## src/rtl/div_sched.sv

```systemverilog
// Programmable clock divider: divided square wave plus period-end strobe,
// with ratio updates deferred to period boundaries so no runt pulse is produced.
module div_sched #(
    parameter int CNT_W     = 8,
    parameter int DEF_RATIO = 8
) (
    input  logic             i_clk,
    input  logic             i_rst,
    input  logic             i_en,
    input  logic             i_cfg_valid,
    input  logic [CNT_W-1:0] i_cfg_ratio,
    output logic             o_cfg_ready,
    output logic             o_cfg_err,
    output logic             o_div_out,
    output logic             o_tick,
    output logic             o_busy,
    output logic [CNT_W-1:0] o_cur_ratio
);

    localparam logic [1:0] ST_STOP  = 2'd0;
    localparam logic [1:0] ST_RUN   = 2'd1;
    localparam logic [1:0] ST_DRAIN = 2'd2;

    localparam logic [CNT_W-1:0] DEF_N = CNT_W'(DEF_RATIO);
    localparam logic [CNT_W-1:0] ONE   = CNT_W'(1);
    localparam logic [CNT_W-1:0] TWO   = CNT_W'(2);

    logic [1:0]       r_state;
    logic [CNT_W-1:0] r_cnt;
    logic [CNT_W-1:0] r_ratio;
    logic [CNT_W-1:0] r_pend;
    logic             r_pend_vld;
    logic             r_tick;
    logic             r_div;
    logic             r_busy;
    logic             r_ready;
    logic             r_err;

    logic [1:0]       w_state_nx;
    logic [CNT_W-1:0] w_cnt_nx;
    logic [CNT_W-1:0] w_ratio_nx;
    logic [CNT_W-1:0] w_pend_nx;
    logic             w_pend_vld_nx;
    logic [CNT_W-1:0] w_low_len_nx;
    logic             w_run_nx;
    logic             w_xfer;
    logic             w_legal;
    logic             w_bnd;

    assign w_xfer  = i_cfg_valid & r_ready;
    assign w_legal = (i_cfg_ratio >= TWO);
    assign w_bnd   = (r_state != ST_STOP) && (r_cnt == r_ratio - ONE);

    always_comb begin
        w_state_nx    = r_state;
        w_cnt_nx      = r_cnt;
        w_ratio_nx    = r_ratio;
        w_pend_nx     = r_pend;
        w_pend_vld_nx = r_pend_vld;
        case (r_state)
            ST_STOP: begin
                if (w_xfer && w_legal)
                    w_ratio_nx = i_cfg_ratio;
                if (i_en) begin
                    w_state_nx = ST_RUN;
                    w_cnt_nx   = '0;
                end
            end
            ST_RUN, ST_DRAIN: begin
                if (w_bnd) begin
                    // A write landing on the boundary beats any pending value;
                    // pending can only exist when ready was low, so both never coincide.
                    w_cnt_nx      = '0;
                    w_pend_vld_nx = 1'b0;
                    if (w_xfer && w_legal)
                        w_ratio_nx = i_cfg_ratio;
                    else if (r_pend_vld)
                        w_ratio_nx = r_pend;
                    w_state_nx = i_en ? ST_RUN : ST_STOP;
                end else begin
                    w_cnt_nx = r_cnt + ONE;
                    if (w_xfer && w_legal) begin
                        w_pend_vld_nx = 1'b1;
                        w_pend_nx     = i_cfg_ratio;
                    end
                    w_state_nx = i_en ? ST_RUN : ST_DRAIN;
                end
            end
            default: begin
                w_state_nx    = ST_STOP;
                w_cnt_nx      = '0;
                w_pend_vld_nx = 1'b0;
            end
        endcase
    end

    // Outputs are flopped from the next-state view so they line up with r_cnt.
    assign w_run_nx     = (w_state_nx != ST_STOP);
    assign w_low_len_nx = w_ratio_nx - (w_ratio_nx >> 1);

    always_ff @(posedge i_clk) begin
        if (i_rst) begin
            r_state    <= ST_STOP;
            r_cnt      <= '0;
            r_ratio    <= DEF_N;
            r_pend     <= '0;
            r_pend_vld <= 1'b0;
            r_tick     <= 1'b0;
            r_div      <= 1'b0;
            r_busy     <= 1'b0;
            r_ready    <= 1'b1;
            r_err      <= 1'b0;
        end else begin
            r_state    <= w_state_nx;
            r_cnt      <= w_cnt_nx;
            r_ratio    <= w_ratio_nx;
            r_pend     <= w_pend_nx;
            r_pend_vld <= w_pend_vld_nx;
            r_tick     <= w_run_nx && (w_cnt_nx == w_ratio_nx - ONE);
            r_div      <= w_run_nx && (w_cnt_nx >= w_low_len_nx);
            r_busy     <= w_run_nx;
            r_ready    <= !w_pend_vld_nx;
            r_err      <= w_xfer && !w_legal;
        end
    end

    assign o_cfg_ready = r_ready;
    assign o_cfg_err   = r_err;
    assign o_div_out   = r_div;
    assign o_tick      = r_tick;
    assign o_busy      = r_busy;
    assign o_cur_ratio = r_ratio;

endmodule

```

## config.mk

```make
export PLATFORM = ihp-sg13g2
export DESIGN_NAME = div_sched
export DESIGN_NICKNAME = d
export VERILOG_FILES = /design/src/rtl/div_sched.sv
export SDC_FILE = /design/constraint.sdc
export NUM_CORES = 1
export LEC_CHECK = 0
export ABC_CLOCK_PERIOD_IN_PS = 2300
export BUFFER_PORTS_ARGS = -buffer_cell sg13g2_buf_4
export CORE_ASPECT_RATIO = 0.7
export CORE_UTILIZATION = 26
export CTS_BUF_LIST = sg13g2_buf_8 sg13g2_buf_16
export CTS_CLUSTER_DIAMETER = 150
export DETAILED_ROUTE_END_ITERATION = 6
export GPL_TIMING_DRIVEN = 0
export PLACE_DENSITY = 0.51
export SLEW_MARGIN = 20
export SYNTH_ARGS = -nofsm -noshare
export SYNTH_HDL_FRONTEND = slang
export SYNTH_SLANG_ARGS = --single-unit
```

## constraint.sdc

```tcl
create_clock -name i_clk -period 2.3 [get_ports i_clk]
set_clock_uncertainty 0.1 [all_clocks]
set_input_delay 0.46 -clock i_clk [delete_from_list [all_inputs] [get_ports i_clk]]
set_output_delay 0.46 -clock i_clk [all_outputs]
set_load 0.1 [all_outputs]
```

==> Yosys cells after proc, flatten, opt, wreduce, memory -nomap -nowiden <==
Index checks and enable logic that the tools add are counted.
{ "op_classes": {"add_sub_neg": 4, "n_lt_le_gt_ge": 2, "n_eq_ne": 4, "muxes": 16, "bitwise": 2, "n_reduce_logical": 12} }
{ "op_table": {"columns": ["op", "n"], "rows": [
  ["8-bit 2-to-1 mux", 6],
  ["8-bit case mux with 2 select lines", 2],
  ["8-bit equality test", 2],
  ["8-bit by 1-bit subtractor with 8-bit output (second input constant)", 2],
  ["8-bit by 1-bit adder with 8-bit output (second input constant)", 1],
  ["8-bit by 2-bit greater-or-equal comparator with 1-bit output (second input constant)", 1],
  ["8-bit greater-or-equal comparator", 1],
  ["8-bit by 7-bit subtractor with 8-bit output", 1],
  ["2-bit 2-to-1 mux", 3],
  ["1-bit logical AND", 5],
  ["2-bit case mux with 2 select lines", 1],
  ["2-bit nonzero test", 2],
  ["1-bit 2-to-1 mux", 3],
  ["3-bit AND reduction", 1],
  ["2-bit by 1-bit equality test with 1-bit output (second input constant)", 1],
  ["2-bit equality test (second input constant)", 1],
  ["1-bit zero test", 2],
  ["2-bit zero test", 1],
  ["1-bit case mux with 2 select lines", 1],
  ["2-bit OR reduction", 1],
  ["1-bit AND", 1],
  ["1-bit NOT", 1]
]} }
{ "word_totals": {"regBits": 32, "inputBits": 12} }

==> Depth between registers and ports, before layout <==
Gate-level depths: netlist of run 1.
{ "logic_depth": {"depth_word": 8, "mapped_depth": 17} }

==> Worst setup path after synthesis of run 1 <==
OpenSTA, ideal clock, no wires.
{ "synth_timing": {"path_kind": "flip-flop to flip-flop", "from": "register r_ratio[1] (netlist: o_cur_ratio[1])", "to": "register r_tick (netlist: o_tick)", "setup_time_ns": 0.117, "arrival_ns": 2.508, "required_ns": 2.083, "path_slack_ns": -0.425, "stages_incl_launch_ff": 18, "path_buffers": 5, "path_cell_list": "dfrbpq_1 > buf_8 > or4_1 > buf_4 > nor4_2 > or3_1 > buf_2 > and4_1 > buf_2 > a21o_1 > a21oi_1 > a221oi_1 > buf_1 > xnor2_1 > mux2_1 > mux2_1 > nor4_1 > and2_1"} }
{ "synth_via": {"elab_chain_len": 8} }
{ "synth_rtl": {"columns": ["item", "line_no", "rtl"], "rows": [
  ["start, declared", "30", "logic [CNT_W-1:0] r_ratio;"],
  ["start signal, assigned", "116", "r_ratio <= w_ratio_nx;"],
  ["8-bit by 1-bit subtractor with 8-bit output", "52", "assign w_bnd = (r_state != ST_STOP) && (r_cnt == r_ratio - ONE);"],
  ["8-bit equality test", "52", null],
  ["1-bit logical AND", "52", null],
  ["8-bit 2-to-1 mux", "70", "if (w_bnd) begin"],
  ["8-bit case mux with 2 select lines", "60", "case (r_state)"],
  ["8-bit by 1-bit subtractor with 8-bit output", "119", "r_tick <= w_run_nx && (w_cnt_nx == w_ratio_nx - ONE);"],
  ["8-bit equality test", "119", null],
  ["1-bit logical AND (*)", "119", null],
  ["end signal, assigned", "119", null],
  ["end, declared", "33", "logic r_tick;"]
]} }
Mark *: on every way between the ends. The rest lies on a longest branch, timed or not.
A chain may end at the register's enable or synchronous reset.

==> Worst setup path in the final report of run 1 <==
{ "layout_timing": {"from": "register r_ratio[1] (netlist: o_cur_ratio[1])", "to": "register r_div (netlist: o_div_out)"} }
{ "layout_via": {"elab_chain_len": 8} }
{ "layout_rtl": {"columns": ["item", "line_no", "rtl"], "rows": [
  ["8-bit by 1-bit subtractor with 8-bit output", "52", null],
  ["8-bit equality test", "52", null],
  ["1-bit logical AND", "52", null],
  ["8-bit 2-to-1 mux", "70", null],
  ["8-bit case mux with 2 select lines", "60", null],
  ["8-bit by 7-bit subtractor with 8-bit output", "99", "assign w_low_len_nx = w_ratio_nx - (w_ratio_nx >> 1);"],
  ["8-bit greater-or-equal comparator", "120", "r_div <= w_run_nx && (w_cnt_nx >= w_low_len_nx);"],
  ["1-bit logical AND (*)", "120", null],
  ["end signal, assigned", "120", null],
  ["end, declared", "34", "logic r_div;"]
]} }
Marked as above.

==> results of run 1 <==
-- metal layers --
metal   part of all wire  GRT usage  wire length [um]  up-vias
Metal5                 0          0                 0        -
Metal4             0.029   0.000455               388        0
Metal3              0.52      0.117              7100       79
Metal1                 -          -                 -     1605
Metal2              0.45      0.130              6050     1431
-- cell families (layout without fill, tap and decap cells) --
logic type      after synthesis  in the layout  synth area share
mux                          13             13            0.0518
flops                        32             32             0.318
other cells                   1             32           0.00147
xor+xnor                     14             14            0.0412
simple gates                183            183             0.325
buf+inv                      38            146            0.0610
compound gates               97             97             0.202
-- path summary, 6_finish.rpt --
kind | start | endpoint | slack [ns] | cells after the start
max | o_cur_ratio[1] | o_div_out | -0.40 | 18
min | r_pend[1] | r_pend[1] | 0.20 | 2
max reg2reg | o_cur_ratio[1] | o_div_out | -0.40 | 18
min reg2reg | r_pend[1] | r_pend[1] | 0.20 | 2
-- repair_timing --
item | in CTS | in global routing
pin swaps | 16 | 21
resized for setup | 24 | 10
cloned | 0 | 0
setup endpoints to repair | 19 | 13
setup buffers | 39 | 18
-- state kept, by name (all words and copies together), names as in the netlist --
register / cells
o_cfg_ready: 1
r_pend_vld: 1
r_cnt: 8
o_busy: 1
r_pend: 8
o_cfg_err: 1
o_cur_ratio: 8
r_state: 2
o_div_out: 1
o_tick: 1
-- worst reg2reg max path, stage by stage, from the launching register on --
cell	delay (ns)
sg13g2_dfrbpq_2	0.20
sg13g2_buf_16	0.08
sg13g2_or4_1	0.23
sg13g2_buf_8	0.10
sg13g2_nor4_2	0.15
sg13g2_or3_1	0.16
sg13g2_and4_1	0.19
sg13g2_buf_8	0.09
sg13g2_buf_16	0.07
sg13g2_buf_16	0.07
sg13g2_nand3_1	0.10
sg13g2_buf_4	0.12
sg13g2_a221oi_1	0.24
sg13g2_nand3b_1	0.21
sg13g2_o21ai_1	0.13
sg13g2_a21o_1	0.12
sg13g2_a22oi_1	0.05
sg13g2_o21ai_1	0.10
sg13g2_a21oi_1	0.07
-- stage by stage --
stage                     hold WS (ns)  setup slack, ns  utilization  area [sq um]
final                            0.197           -0.396        0.349          6500
after floorplan                  0.178           -0.221            -          5180
after global routing             0.212           -0.514        0.349          6500
after detailed placement         0.193           -0.842        0.303          5630
after CTS                        0.201           -0.351        0.341          6340
after global placement           0.189           -0.445        0.296          5520
-- layout make-up --
cell class              instances  area [sq um]
clock inverters                 6          32.7
flip-flops and latches         32          1580
fillers                      1257         12100
clock buffers                   9           212
plain buffers                  20           220
tie cells                      32           232
multi-input cells             307          3130
inverters                      15          81.6
repair buffers                 96          1010
-- synthesized netlist by cell type --
cell / n
sg13g2_buf_1: 16
sg13g2_dfrbpq_1: 32
sg13g2_nor2_1: 35
sg13g2_nor4_1: 7
sg13g2_nand4_1: 7
sg13g2_nor4_2: 1
sg13g2_a22oi_1: 11
sg13g2_nor2b_1: 8
sg13g2_xnor2_1: 9
sg13g2_xor2_1: 5
sg13g2_a21oi_1: 37
sg13g2_and3_1: 1
sg13g2_tiehi: 1
sg13g2_buf_8: 2
sg13g2_and4_1: 1
sg13g2_mux2_1: 12
sg13g2_and2_1: 13
sg13g2_buf_4: 2
sg13g2_nand3_1: 13
sg13g2_nor3_1: 14
sg13g2_a221oi_1: 12
sg13g2_nand2b_1: 13
sg13g2_a21o_1: 9
sg13g2_mux4_1: 1
sg13g2_nand2_1: 52
sg13g2_o21ai_1: 28
sg13g2_buf_2: 3
sg13g2_inv_1: 15
sg13g2_or3_1: 4
sg13g2_or2_1: 5
sg13g2_nand3b_1: 6
sg13g2_or4_1: 3
-- report_power, final --
group	total (mW)	internal (mW)	switching (mW)
combinational	0.414	0.159	0.255
clock	0.474	0.294	0.179
sequential	0.800	0.785	0.0158
total	1.69	1.24	0.449
==> flow_summary.ini, run 1 <==
[timing]
finalMaxSlewViolations = 0
achievable-frequency_mhz = 371
drv_fanout = 0
final.min_clock_period_ns = 2.70
worst-slew-pin-transition_ns = 0.391
setup_total_negative_slack_ns = -0.733
final_min_period_over_clock_period = 1.17
setup_viol = 2
grt_setup_unrepaired = true
relSlewSlack = 0.844
timing.final.hold_violations = 0
final_critical_path_setup_slack_ns = -0.396

[synth]
yosysTopAreaCellShare = 0.318
avgSynthCellArea_sq_um = 13.1
post_synth_instance_area_sq_um = 4940
ys_top_cells_by_area = sg13g2_dfrbpq_1 32%, sg13g2_nand2_1 7.6%, sg13g2_a21oi_1 6.8%, sg13g2_nor2_1 5.1%, sg13g2_o21ai_1 5.1%
yosys_warnings = 1
syn_inst = 378
ys_types = 32
synth.ff_latch_count = 32
yosys.area.top_type = sg13g2_dfrbpq_1
synth-seq-area-share = 0.318

[critical_path]
cpLargestDelayFamily = simple AND/OR/NAND/NOR gates
cp-end-kind = flop
critPathMostFrequentCell = sg13g2_buf_16
cp_max_fanout = 6
timing.critical_path.cells = buf_16, or4_1, buf_8, nor4_2, or3_1, and4_1, buf_8, buf_16, buf_16, nand3_1, buf_4, a221oi_1, nand3b_1, o21ai_1, a21o_1, a22oi_1, o21ai_1, a21oi_1
cp_class = reg2reg
worst_ep_arrival_time_ns = 2.65
cpMaxStageDelayCell = sg13g2_a221oi_1
start_kind = flop
cp.buffers_inverters = 6
worst-endpoint-required_ns = 2.25
critical_path.max_stage_delay_ns = 0.24

[power]
power_leakage_nw = 784
finalPower_mw = 1.69
ir_drop_mv = 3.01
power-per-cell-area_nw_per_um2 = 259

[global_route]
grt_start_max_net_pins = 9
globalRouteTotalUtil = 0.0617
gr-total-overflow = 0
grt_antenna_before_repair = 0
vias_in_the_first_global_route = 3170
grt_first_pass_wirelength_um = 20600

[route]
finalWirelength_um = 13500
total_vias_in_the_final_route = 3115
drt-initial-drc-count = 253
detailedRoute.firstPassIterationCount = 4
drcViolationCount = 0
avgRoutedWirePerCell_um = 26.2
antenna_violating_nets_post_route = 0
route.detailed.vias_per_inst = 6.03

[floorplan]
chipWidth_um = 200
core_rows = 30
dieArea_sq_um = 30000
number_of_top_level_pins = 25
core_region_area_sq_um = 18600
die_h_um = 150
initial_standard_cell_utilization_of_the_core = 0.265
tapcell.inserted = 0

[cells_and_area]
share_of_final_layout_standard_cells_stronger_than_drive_strength_1 = 0.149
instances_no_fill = 517
synthToLayoutAreaGrowth_pct = 31.8
number_of_antenna_repair_diodes = 0
nNetsFinal = 525
final_common_cell = sg13g2_buf_1
layout.cells.most_common_list = 68 x sg13g2_buf_1, 48 x sg13g2_nand2_1, 36 x sg13g2_a21oi_1

[worst_hold_path]
worst_hold_path_type = reg2reg

[clock_tree]
clock_transition_at_the_register_clock_pins_on_the_worst_setup_and_hold_paths_after_cts_ns = 0.03
clockRootBuffer = sg13g2_buf_8
clock_tree.htree_level_count = 3
clock_sinks = 32
cts-hold-fix-buffers = 0
clk_latency_ns = 0.18
cts_buffers = 9
cts_tree = done
number_of_buffers_on_the_longest_clock_path = 2

[placed_design]
dp_cells = 448
dpl.hpwl_um = 10200
numPortBuffers = 23
place_congestion = 0.470

[flow_run]
max_cap_viol_count = 0

[status]
violations = negative setup slack
status = finished, violations left
No activity file was read; power rests on OpenSTA's default activity.
==> inputs of run 2 (changes only) <==
--- a/constraint.sdc
+++ b/constraint.sdc
@@ -4,2 +4,2 @@
 set_output_delay 0.46 -clock i_clk [all_outputs]
-set_load 0.1 [all_outputs]
+set_load 0.02 [all_outputs]
==> run 2 against run 1 <==
Compared with the run above: the flow still finishes with violations (negative setup slack); fmax is 1.6% higher; via count is 1.1% lower; combinational power is 11% lower; worst setup slack better by 0.043 ns.
==> flow_summary.ini, run 2 (synthesis gave the netlist of run 1 again) <==
[status]
status = finished, violations left
violations = negative setup slack

[placed_design]
dp_slack_ns = -0.861
numPortBuffers = 23
place_congestion = 0.476
dp_cells = 448
dpl.hpwl_um = 10100

[power]
power_leakage_nw = 781
power-per-cell-area_nw_per_um2 = 257
finalPower_mw = 1.65
ir_drop_mv = 4.28

[timing]
grt_setup_unrepaired = true
timing.final.hold_violations = 0
final_min_period_over_clock_period = 1.15
worst-slew-pin-transition_ns = 0.378
final_critical_path_setup_slack_ns = -0.353
setup_viol = 2
finalMaxSlewViolations = 0
setup_total_negative_slack_ns = -0.646
achievable-frequency_mhz = 377
final.min_clock_period_ns = 2.65
relSlewSlack = 0.849
drv_fanout = 0

[cells_and_area]
synthToLayoutAreaGrowth_pct = 30.2
number_of_antenna_repair_diodes = 0
final.fill_count = 1306
nNetsFinal = 517
final_common_cell = sg13g2_buf_1
final-seq-area_sq_um = 1570
instances_no_fill = 510
layout.cells.most_common_list = 61 x sg13g2_buf_1, 48 x sg13g2_nand2_1, 35 x sg13g2_a21oi_1
share_of_final_layout_standard_cells_stronger_than_drive_strength_1 = 0.145
multiInputGateArea_sq_um = 3140

[global_route]
grt_start_max_net_pins = 9
grt_first_pass_wirelength_um = 20700
globalRouteTotalUtil = 0.0614
gr-total-overflow = 0
vias_in_the_first_global_route = 3119
grt_antenna_before_repair = 0

[clock_tree]
number_of_buffers_on_the_longest_clock_path = 2
cts_tree = done
cts-hold-fix-buffers = 0
cts_buffers = 9
clockRootBuffer = sg13g2_buf_8
clk_latency_ns = 0.18
clock_sinks = 32
clock_tree.htree_level_count = 3
clock_transition_at_the_register_clock_pins_on_the_worst_setup_and_hold_paths_after_cts_ns = 0.03

[floorplan]
tapcell.inserted = 0
chipWidth_um = 200
dieArea_sq_um = 30000
core_region_area_sq_um = 18600
core_rows = 30
number_of_top_level_pins = 25
initial_standard_cell_utilization_of_the_core = 0.265
die_h_um = 150

[critical_path]
cp-end-kind = flop
worst-endpoint-required_ns = 2.25
cp_class = reg2reg
start_kind = flop
cp.buffers_inverters = 6
cpLargestDelayFamily = simple AND/OR/NAND/NOR gates
worst_ep_arrival_time_ns = 2.60
cpMaxStageDelayCell = sg13g2_a221oi_1
ff2ff_setup_slack_ns = -0.35
critPathMostFrequentCell = sg13g2_buf_8
timing.critical_path.cells = buf_16, or4_1, buf_8, buf_8, xnor2_1, nor3_2, and4_2, buf_8, buf_16, nand3_1, a221oi_1, nand3b_1, buf_2, nand2_2, a21o_1, a22oi_1, o21ai_1, a21oi_1
critical_path.max_stage_delay_ns = 0.29
cp_max_fanout = 5

[flow_run]
max_cap_viol_count = 0

[worst_hold_path]
worst_hold_path_type = reg2reg

[route]
drt-initial-drc-count = 272
finalWirelength_um = 13300
avgRoutedWirePerCell_um = 26.1
drcViolationCount = 0
total_vias_in_the_final_route = 3080
antenna_violating_nets_post_route = 0
route.detailed.vias_per_inst = 6.04
detailedRoute.firstPassIterationCount = 4
==> run 2: report_power, final <==
part	switching (mW)	total [mW]	internal, mW
clock network	0.185	0.482	0.296
logic	0.210	0.370	0.160
registers	0.0158	0.798	0.783
total	0.411	1.65	1.24
==> run 2: path summary, 6_finish.rpt <==
kind               end            from  cells after the start
min          r_pend[1]       r_pend[1]                      2
min reg2reg  r_pend[1]       r_pend[1]                      2
max reg2reg  o_div_out  o_cur_ratio[1]                     18
max          o_div_out  o_cur_ratio[1]                     18
==> run 2: timing repair <==
action / 4_1_cts / 5_1_grt
cloned: 0 / 0
setup buffers: 39 / 11
gates resized for setup: 20 / 18
setup endpoints to repair: 19 / 13
pin swaps: 17 / 16
==> run 2: worst register-to-register path, delay by kind of cell (launching register included) <==
kind / cells / stage delay (ns)
buffers and inverters: 6 / 0.54
AND/OR/NAND/NOR: 6 / 1.00
flip-flops: 1 / 0.20
AO/OA/AOI/OAI: 5 / 0.61
XOR/XNOR: 1 / 0.10
==> run 2: cell type report <==
class / instances / area share
sequential: 32 / 0.244
clock buffer: 9 / 0.0330
multi-input combinational: 307 / 0.489
tie: 32 / 0.0361
clock inverter: 7 / 0.00593
inverter: 15 / 0.0127
timing repair buffer: 89 / 0.152
buffer: 19 / 0.0274
==> run 2: stage by stage <==
step	utilization	area, sq um	hold slack (ns)
finish	0.345	6430	0.197
detailed placement	0.302	5630	0.191
global placement	0.296	5510	0.189
floorplan	-	5180	0.178
CTS	0.338	6290	0.199
global route	0.345	6430	0.211
==> run 2: per-layer routing <==
metal   share of wire  track usage  up-vias  wire, um
Metal5              0            0        -         0
Metal4          0.037      0.00121        0       491
Metal3           0.53        0.119       89      7050
Metal2           0.43        0.126     1401      5760
Metal1              -            -     1590         -
